**config.mk**
```make
export PLATFORM = ihp-sg13g2
export DESIGN_NAME = traffic_light_controller_flat
export DESIGN_NICKNAME = d
export VERILOG_FILES = /design/src/rtl/traffic_light_controller_if.sv /design/src/rtl/traffic_light_controller.sv /design/src/flat_wrapper.sv
export SDC_FILE = /design/constraint.sdc
export NUM_CORES = 1
export LEC_CHECK = 0
export BUFFER_PORTS_ARGS = -buffer_cell sg13g2_buf_1
export CORE_AREA = 35 35 98 101
export CTS_BUF_LIST = sg13g2_buf_4 sg13g2_buf_8
export DETAILED_ROUTE_END_ITERATION = 6
export DIE_AREA = 0 0 133 136
export PLACE_DENSITY = 0.69
export SLEW_MARGIN = 10
export SYNTH_ARGS = -nofsm -noshare
export SYNTH_HDL_FRONTEND = slang
export SYNTH_SLANG_ARGS = --single-unit
```
**constraint.sdc**
```tcl
create_clock -name clk -period 1.9 [get_ports clk]
set_input_delay 0.57 -clock clk [delete_from_list [all_inputs] [get_ports clk]]
set_output_delay 0.57 -clock clk [all_outputs]
set_load 0.01 [all_outputs]
```
**src/rtl/traffic_light_controller_if.sv**
```systemverilog
// Board-side signal bundle for the four-way traffic-light sequencer.
// The host (master) drives the button and the current light status.
// The controller (slave) returns the registered next state and the decoded lamp/display outputs.
interface traffic_light_controller_if;
  logic        btn;
  logic [15:0] input_ligth_status;
  logic [15:0] output_ligth_status;
  logic [2:0]  n_lights;
  logic [2:0]  s_lights;
  logic [2:0]  e_lights;
  logic [2:0]  w_lights;
  logic [6:0]  segment;
  logic        an;

  modport master (
    output btn,
    output input_ligth_status,
    input  output_ligth_status,
    input  n_lights,
    input  s_lights,
    input  e_lights,
    input  w_lights,
    input  segment,
    input  an
  );

  modport slave (
    input  btn,
    input  input_ligth_status,
    output output_ligth_status,
    output n_lights,
    output s_lights,
    output e_lights,
    output w_lights,
    output segment,
    output an
  );
endinterface

```
**src/rtl/traffic_light_controller.sv**
```systemverilog
// Four-way traffic-light sequencer.
// Each edge registers the successor of the externally supplied light state:
//   - btn forces all-red;
//   - otherwise the eight-phase N/S/E/W green-yellow rotation advances;
//   - anything off the rotation restarts at north green.
// Lamps and a one-digit active-low phase display are decoded from the registered state.
module traffic_light_controller (
  input  logic                        clk,
  input  logic                        rst_n,
  traffic_light_controller_if.slave   bus
);

  typedef enum logic [15:0] {
    ST_N_GREEN  = 16'h1444,
    ST_N_YELLOW = 16'h2444,
    ST_S_GREEN  = 16'h4144,
    ST_S_YELLOW = 16'h4244,
    ST_E_GREEN  = 16'h4414,
    ST_E_YELLOW = 16'h4424,
    ST_W_GREEN  = 16'h4441,
    ST_W_YELLOW = 16'h4442,
    ST_ALL_RED  = 16'h4444
  } light_state_e;

  light_state_e status_q;
  light_state_e status_d;
  logic [6:0]   segment_d;

  // Next-state function: the all-stop request wins, then the rotation table.
  // All-red and every unrecognised pattern fall back to north green.
  always_comb begin
    status_d = ST_N_GREEN;
    if (bus.btn) begin
      status_d = ST_ALL_RED;
    end else begin
      case (bus.input_ligth_status)
        ST_N_GREEN:  status_d = ST_N_YELLOW;
        ST_N_YELLOW: status_d = ST_S_GREEN;
        ST_S_GREEN:  status_d = ST_S_YELLOW;
        ST_S_YELLOW: status_d = ST_E_GREEN;
        ST_E_GREEN:  status_d = ST_E_YELLOW;
        ST_E_YELLOW: status_d = ST_W_GREEN;
        ST_W_GREEN:  status_d = ST_W_YELLOW;
        ST_W_YELLOW: status_d = ST_N_GREEN;
        default:     status_d = ST_N_GREEN;
      endcase
    end
  end

  // State register; reset parks the junction at all-red.
  always_ff @(posedge clk or negedge rst_n) begin
    if (!rst_n) begin
      status_q <= ST_ALL_RED;
    end else begin
      status_q <= status_d;
    end
  end

  // Phase digit display, active-low gfedcba. All-red and unknown states show 0.
  always_comb begin
    segment_d = 7'h40;
    case (status_q)
      ST_N_GREEN:  segment_d = 7'h79;
      ST_N_YELLOW: segment_d = 7'h24;
      ST_S_GREEN:  segment_d = 7'h30;
      ST_S_YELLOW: segment_d = 7'h19;
      ST_E_GREEN:  segment_d = 7'h12;
      ST_E_YELLOW: segment_d = 7'h02;
      ST_W_GREEN:  segment_d = 7'h78;
      ST_W_YELLOW: segment_d = 7'h00;
      default:     segment_d = 7'h40;
    endcase
  end

  assign bus.output_ligth_status = status_q;
  assign bus.n_lights            = status_q[14:12];
  assign bus.s_lights            = status_q[10:8];
  assign bus.e_lights            = status_q[6:4];
  assign bus.w_lights            = status_q[2:0];
  assign bus.segment             = segment_d;
  assign bus.an                  = 1'b0;

endmodule

```
**src/flat_wrapper.sv**
```systemverilog
// flat-port wrapper written by rule: the top's interface ports become plain ports
module traffic_light_controller_flat 
  (clk, rst_n, bus_btn, bus_input_ligth_status, bus_output_ligth_status, bus_n_lights, bus_s_lights, bus_e_lights, bus_w_lights, bus_segment, bus_an);
  traffic_light_controller_if bus_i ();
  input  logic clk;
  input  logic rst_n;
  input wire logic [$bits(bus_i.btn)-1:0] bus_btn;
  input wire logic [$bits(bus_i.input_ligth_status)-1:0] bus_input_ligth_status;
  output wire logic [$bits(bus_i.output_ligth_status)-1:0] bus_output_ligth_status;
  output wire logic [$bits(bus_i.n_lights)-1:0] bus_n_lights;
  output wire logic [$bits(bus_i.s_lights)-1:0] bus_s_lights;
  output wire logic [$bits(bus_i.e_lights)-1:0] bus_e_lights;
  output wire logic [$bits(bus_i.w_lights)-1:0] bus_w_lights;
  output wire logic [$bits(bus_i.segment)-1:0] bus_segment;
  output wire logic [$bits(bus_i.an)-1:0] bus_an;
  assign bus_i.btn = bus_btn;
  assign bus_i.input_ligth_status = bus_input_ligth_status;
  assign bus_output_ligth_status = bus_i.output_ligth_status;
  assign bus_n_lights = bus_i.n_lights;
  assign bus_s_lights = bus_i.s_lights;
  assign bus_e_lights = bus_i.e_lights;
  assign bus_w_lights = bus_i.w_lights;
  assign bus_segment = bus_i.segment;
  assign bus_an = bus_i.an;
  traffic_light_controller u_core (.clk(clk), .rst_n(rst_n), .bus(bus_i));
endmodule
```
# Yosys cells after proc, flatten, opt, wreduce, memory -nomap -nowiden
# Index checks and enable logic that the tools add are counted.
# word_totals
out_inout_bits,36
n_memories,0
rom_bits,0
ram_bits,0
latch_bits,0
wordCells,19
register_bits,16
# classes
n_reduce_logical,0
div_mod_pow,0
n_mul,0
add_sub_neg,0
mux,3
n_eq_ne,15
magnitude_cmp,0
n_shift,0
bitwise_logic,0
# ops
cell,n
== test 16 x 15 -> 1 bit (second input constant),11
one-hot mux 15 bit (7 select lines),1
one-hot mux 7 bit (8 select lines),1
== test 16 x 13 -> 1 bit (second input constant),2
== test 16 x 14 -> 1 bit (second input constant),2
two-way mux 15 bit,1

# Depth between registers and ports, before layout
# Gate-level depths: netlist of run 1.
# logic_depth
depth_word,3
mapped_depth,5
depth_no_buf,5

# Least setup slack after synthesis of run 1
# Ideal clock, no wire load.
# synth_timing
path_type,reg-to-output
from,"register u_core.status_q[8], in the netlist u_core.bus.output_ligth_status[8]"
to,output port bus_segment[4]
required_time_ns,1.330
setup_slack_ns,0.363
arrival_ns,0.967
stages_incl_launch_ff,6
path_buffers,0
cell_sequence,dfrbpq_1 > or4_1 > or4_1 > a21oi_2 > nand2b_2 > nand2b_1
# synth_between
elab_chain_len,2
elab_cells_between_ends,9
classes_between,eq/ne: 8; mux: 1
# synth_rtl
element,line,text
start: declaration,traffic_light_controller.sv:25,light_state_e status_q;
start signal: assignment,traffic_light_controller.sv:55,status_q <= status_d;
== test 16 x 15 -> 1 bit (tied with other cells),traffic_light_controller.sv:62,case (status_q)
one-hot mux 7 bit (8 select lines) *,traffic_light_controller.sv:62,
end: declaration,flat_wrapper.sv:14,output wire logic [$bits(bus_i.segment)-1:0] bus_segment;
# Mark *: on every way between the ends. The rest lies on a longest branch, timed or not.

# Worst setup path after layout of run 1
# layout_timing
from,"register u_core.status_q[8], in the netlist u_core.bus.output_ligth_status[8]"
to,output port bus_segment[6]
# The elaborated chain is that of the path after synthesis.

==> impl_metrics.toml, run 1 <==
[synth]
synthFlopType = "dfrbpq_1"
syn-cell-area_um2 = 1550
syn_area_per_cell_um2 = 13.4
synthTopCellsByArea = "dfrbpq_1 (38%), buf_1 (7.9%), nor2_1 (5.6%)"
synth_top_area_share_pct = 37.8
synth.distinct_cells = 26
syn_inst = 116
synth_warnings = 1
ys_ff_latch = 12
ys_seq_area_share_pct = 37.8
yosysTopAreaCell = "dfrbpq_1"

[finish]
multi_input_comb_area_um2 = 771
design_area_um2 = 1870
drive_gt1_share_pct = 6.41
fillCellCount = 254
largest_register_ffs = 12
postLayoutCoreUtil_pct = 49.1
register_area_um2 = 588
fin_nets = 177
antenna_cells = 0
area_growth_syn_to_layout_pct = 20.1

[global_routing]
grt_max_degree = 9
grt-busiest-layer = "Metal2"
grt_pass1_wl_um = 6330
metal4_usage_pct = 0
grt-ovfl-total = 0
antenna_found_initial = 0
grt_pass1_vias = 886
grt_use_metal3_pct = 6.18
metal2_usage_pct = 6.95
gr-usage-all-layers_pct = 3.27

[cts]
cts_root_buffer = "buf_4"
cts_buffer_depth = 2
cts_hold_buffers = 0
postCtsSetupBuffers = 0
cts_tree = "done"
cts.clk_slew.worst_paths_ns = 0.04
cts_sinks = 12
cts_resized = 0
cts_buffers = 3
htreeDepth = 1

[setup_path]
crit_family = "simple AND/OR/NAND/NOR gates"
worst-path-stages = 6
crit_slowest_cell = "or4_1"
endpoint_kind = "primary output"
start_kind = "register"
cpPeakStageDelay_ns = 0.27
required_ns = 1.33
worst-setup-path-type = "register to primary output"
crit_path_end = "bus_segment[6]"
cp_cell_sequence = "or4_1 -> nor3_1 -> nand3b_1 -> o21ai_1 -> a221oi_1 -> buf_1"
cp-startpoint = "u_core.bus.output_ligth_status[8]$_DFF_PN0_"
cp.arrival_ns = 1.24
critPathBufInv = 1
cp_max_fo = 7

[place]
port_buffers = 49
hpwlAfterDp_um = 4060
post-place-ws_ns = 0.277
placed_area_um2 = 1820
gp_congestion = 0.550

[floorplan]
start_util_pct = 40.9
rows = 16
dieWidth_um = 133
die_area_um2 = 18100
die_h_um = 136
tap_cells = 0
core_area_um2 = 3800
io_pins = 55

[drt]
via_count = 861
wire_per_inst_um = 28.1
ant_nets = 0
wirelength_um = 4380
via_per_inst = 5.52
drtPass1Iterations = 4
drt_iter0_drc = 30
drc_errors = 0
wl_metal3_um = 2550
wl_metal2_um = 1820
wl_metal4_um = 16

[sta]
finalHoldViolations = 0
fin_crit_sh_pct = 95.2
worst_pin_slew_ns = 0.191
max_freq_mhz = 553
timing.slew.headroom_pct = 92.4
final_max_slew_viol_count = 0
tns_ns = 0
drv_fanout = 0
setup_ws_ns = 0.0904
setup_viol = 0
rsz0062_at_grt = "no"
period_minus_slack_ns = 1.81

[pwr]
p_int_mw = 0.418
ir_worst_vdd_v = 0.00401
power.switching_mw = 0.0707
p_total_mw = 0.489
comb_power_share_pct = 9.2
powerDensity_nw_per_um2 = 262
p_leak_nw = 122
pwr-share-clk_pct = 20.7
switching_share_pct = 14.5
pwr-share-seq_pct = 70.1

[worst_hold_path]
hold_class = "input port to register"

[status]
outcome = "complete, no violations"

[run]
max-cap-violations = 0
==> cell families after synthesis <==
| kind of cell | count (synthesis) | share of synthesized area (%) |
|---|---|---|
| AND/OR/NAND/NOR | 61 | 40.3 |
| buffers and inverters | 29 | 12.1 |
| flip-flops | 12 | 37.8 |
| AO/OA/AOI/OAI | 10 | 6.53 |
| XOR/XNOR | 3 | 2.80 |
| other | 1 | 0.467 |
==> per-layer routing <==
layer / vias to the layer above / share of wire [%]
Metal5: - / 0
Metal4: 0 / 0.37
Metal3: 6 / 58
Metal2: 383 / 41
Metal1: 472 / -
==> power by group through the flow <==
stage / Sequential [mW] / Combinational (mW) / Clock, mW
floorplan: 0.347 / 0.0235 / 0
global placement: 0.347 / 0.0429 / 0
detailed placement: 0.347 / 0.0447 / 0
CTS: 0.343 / 0.0447 / 0.104
global route: 0.343 / 0.0499 / 0.111
finish: 0.343 / 0.0448 / 0.101
==> cells in the final DEF, fill, tap and decap left out, types with 2 or more instances in the layout <==
cell type   n
nand4_1     6
or4_1       4
xnor2_1     2
tielo       5
inv_1      12
nor2_1     12
buf_4       3
nand2b_1    3
nor3_1      6
nand3_1     4
dfrbpq_1   12
a21oi_1     3
nand3b_1    2
nor4_2      2
nor4_1      6
nor2b_2     2
buf_1      50
o21ai_1     5
nor2b_1     9
==> synth_stat cells (all sizes together) (2+ instances only) <==
master,n
a21oi,4
buf,17
dfrbpq,12
inv,12
nand2b,4
nand3,4
nand3b,2
nand4,6
nor2,13
nor2b,11
nor3,6
nor4,8
o21ai,5
or4,4
xnor2,2
==> how the worst min path moves through the flow <==
stage	cells past startpoint	endpoint	slack (ns)	startpoint
detailed placement	2	u_core.bus.output_ligth_status[10]$_DFF_PN1_	0.78	bus_btn
CTS	2	u_core.bus.output_ligth_status[10]$_DFF_PN1_	0.60	bus_btn
floorplan	1	u_core.bus.output_ligth_status[10]$_DFF_PN1_	0.62	bus_btn
finish	2	u_core.bus.output_ligth_status[10]$_DFF_PN1_	0.61	bus_btn
global route	2	u_core.bus.output_ligth_status[2]$_DFF_PN1_	0.62	bus_btn
global placement	2	u_core.bus.output_ligth_status[2]$_DFF_PN1_	0.78	bus_btn
==> final cells by class <==
type / count / area share, %
timing repair buffer: 50 / 19.4
multi-input combinational: 74 / 41.3
sequential: 12 / 31.5
clock buffer: 3 / 2.33
tie: 5 / 1.94
inverter: 12 / 3.50
==> per-stage QoR <==
step / hold WS [ns] / std cells
floorplan: 0.623 / 120
global placement: 0.783 / 153
detailed placement: 0.780 / 153
CTS: 0.602 / 156
global route: 0.618 / 156
finish: 0.606 / 156
(Power assumes the default switching activity.)
==> run 2: changes to the inputs <==
--- a/config.mk
+++ b/config.mk
@@ -6,10 +6,10 @@
 export NUM_CORES = 1
 export LEC_CHECK = 0
 export BUFFER_PORTS_ARGS = -buffer_cell sg13g2_buf_1
-export CORE_AREA = 35 35 98 101
+export CORE_AREA = 20 20 83 86
 export CTS_BUF_LIST = sg13g2_buf_4 sg13g2_buf_8
 export DETAILED_ROUTE_END_ITERATION = 6
-export DIE_AREA = 0 0 133 136
+export DIE_AREA = 0 0 103 106
 export PLACE_DENSITY = 0.69
 export SLEW_MARGIN = 10
 export SYNTH_ARGS = -nofsm -noshare
==> run 2 against run 1 <==
Via count grew 1.2%. First-iteration DRC count grew 57%. Cell count is the same. Wire length shrank 19%. Non-clock buffer count is the same. Global-route usage grew 1.3 points. Worst hold slack gained 0.020 ns. Clock power is essentially flat. Critical path type unchanged.
==> impl_metrics.toml, run 2 (synthesis gave the netlist of run 1 again) <==
[global_routing]
grt_max_degree = 9
grt_pass1_wl_um = 5460
grt-ovfl-total = 0
gr-usage-all-layers_pct = 4.60
antenna_found_initial = 0
grt_pass1_vias = 860

[finish]
largest_register_ffs = 12
drive_gt1_share_pct = 6.41
fillCellCount = 228
fin_cells = 156
final_common_cell = "buf_1"
antenna_cells = 0
postLayoutCoreUtil_pct = 49.5
fin_nets = 177
area_growth_syn_to_layout_pct = 20.1
final_cell_mix = "buf_1 (50), nor2_1 (12), inv_1 (12), dfrbpq_1 (12), nor2b_1 (9)"

[cts]
cts_root_buffer = "buf_4"
cts_tree = "done"
cts_resized = 0
cts_buffer_depth = 2
cts.clk_slew.worst_paths_ns = 0.04
cts_buffers = 3
postCtsSetupBuffers = 0
cts_hold_buffers = 0
cts_sinks = 12
htreeDepth = 1

[pwr]
powerDensity_nw_per_um2 = 261
pwr-share-seq_pct = 70.4
ir_worst_vdd_v = 0.00131
switching_share_pct = 14.1
p_leak_nw = 124
pwr-share-clk_pct = 20.3
power.switching_mw = 0.0688
comb_power_share_pct = 9.2
p_int_mw = 0.418

[place]
port_buffers = 49
hpwlAfterDp_um = 3240
gp_congestion = 0.598
post-place-ws_ns = 0.284
dpl.cell_count = 153

[setup_path]
cpPeakStageDelay_ns = 0.26
worst-setup-path-type = "register to primary output"
cp_cell_sequence = "or4_1 -> or4_1 -> a21oi_2 -> nand2b_2 -> nand2b_1 -> buf_1"
start_kind = "register"
cp.arrival_ns = 1.24
required_ns = 1.33
cp-startpoint = "u_core.bus.output_ligth_status[8]$_DFF_PN0_"
cp_max_fo = 7
crit_slowest_cell = "or4_1"
crit_path_end = "bus_segment[4]"
endpoint_kind = "primary output"
crit_top_cell = "or4_1"

[drt]
ant_nets = 0
via_per_inst = 5.58
drt_iter0_drc = 47
drtPass1Iterations = 4
drc_errors = 0
wl_metal4_um = 21
wl_metal3_um = 1710
wl_metal2_um = 1810
via_count = 871
wirelength_um = 3540
wire_per_inst_um = 22.7

[floorplan]
die_area_um2 = 10900
core_area_um2 = 3770
dieWidth_um = 103
io_pins = 55
tap_cells = 0
start_util_pct = 41.2
rows = 16
die_h_um = 106

[sta]
worst_pin_slew_ns = 0.188
fin_crit_sh_pct = 95.2
timing.slew.headroom_pct = 92.5
period_minus_slack_ns = 1.81
tns_ns = 0
finalHoldViolations = 0
final_max_slew_viol_count = 0
drv_fanout = 0
setup_viol = 0
finalHoldWorstSlack_ns = 0.626
max_freq_mhz = 553
setup_ws_ns = 0.0910
rsz0062_at_grt = "no"

[status]
outcome = "complete, no violations"

[run]
max-cap-violations = 0

[worst_hold_path]
hold_class = "input port to register"
worstHoldStart = "bus_btn"
## run 2: metrics by stage
step / area [um2] / total power, mW
6_report: 1870 / 0.487
5_1_grt: 1870 / 0.503
4_1_cts: 1870 / 0.490
3_5_place_dp: 1820 / 0.391
3_3_place_gp: 1820 / 0.389
2_1_floorplan: 1580 / 0.371
## run 2: power by group through the flow
stage	logic [mW]	clock network (mW)	registers, mW
3_5_place_dp	0.0443	0	0.347
5_1_grt	0.0503	0.109	0.343
3_3_place_gp	0.0422	0	0.347
2_1_floorplan	0.0235	0	0.347
4_1_cts	0.0443	0.103	0.343
6_report	0.0450	0.0990	0.343
## run 2: routing by layer
metal   global-route usage (%)  vias up  part of all wire, %
Metal1                       -      473                    -
Metal2                    12.6      389                   51
Metal3                    6.68        9                   48
Metal4                       0        0                 0.59
Metal5                       0        -                    0
## run 2: critical path: cells and delay by family, from the launching register on
kind	cells	cell delay [ns]
buffers and inverters	1	0.10
DFF	1	0.23
AOI/OAI and AO/OA	1	0.08
and+or+nand+nor	4	0.65
## run 2: final cells by class
type                    count  area [um2]  share of cell area (%)
clock buffers               3        43.5                    2.33
repair buffers             50         363                    19.4
flip-flops and latches     12         588                    31.5
multi-input cells          74         771                    41.3
tie cells                   5        36.3                    1.94
inverters                  12        65.3                    3.50
## run 2: worst min path at each step
| stage | end | slack, ns | cells after the start |
|---|---|---|---|
| 6_report | u_core.bus.output_ligth_status[2]$_DFF_PN1_ | 0.63 | 2 |
| 4_1_cts | u_core.bus.output_ligth_status[2]$_DFF_PN1_ | 0.62 | 2 |
| 5_1_grt | u_core.bus.output_ligth_status[2]$_DFF_PN1_ | 0.64 | 2 |
| 3_3_place_gp | u_core.bus.output_ligth_status[2]$_DFF_PN1_ | 0.80 | 2 |
| 2_1_floorplan | u_core.bus.output_ligth_status[10]$_DFF_PN1_ | 0.62 | 1 |
| 3_5_place_dp | u_core.bus.output_ligth_status[2]$_DFF_PN1_ | 0.79 | 2 |
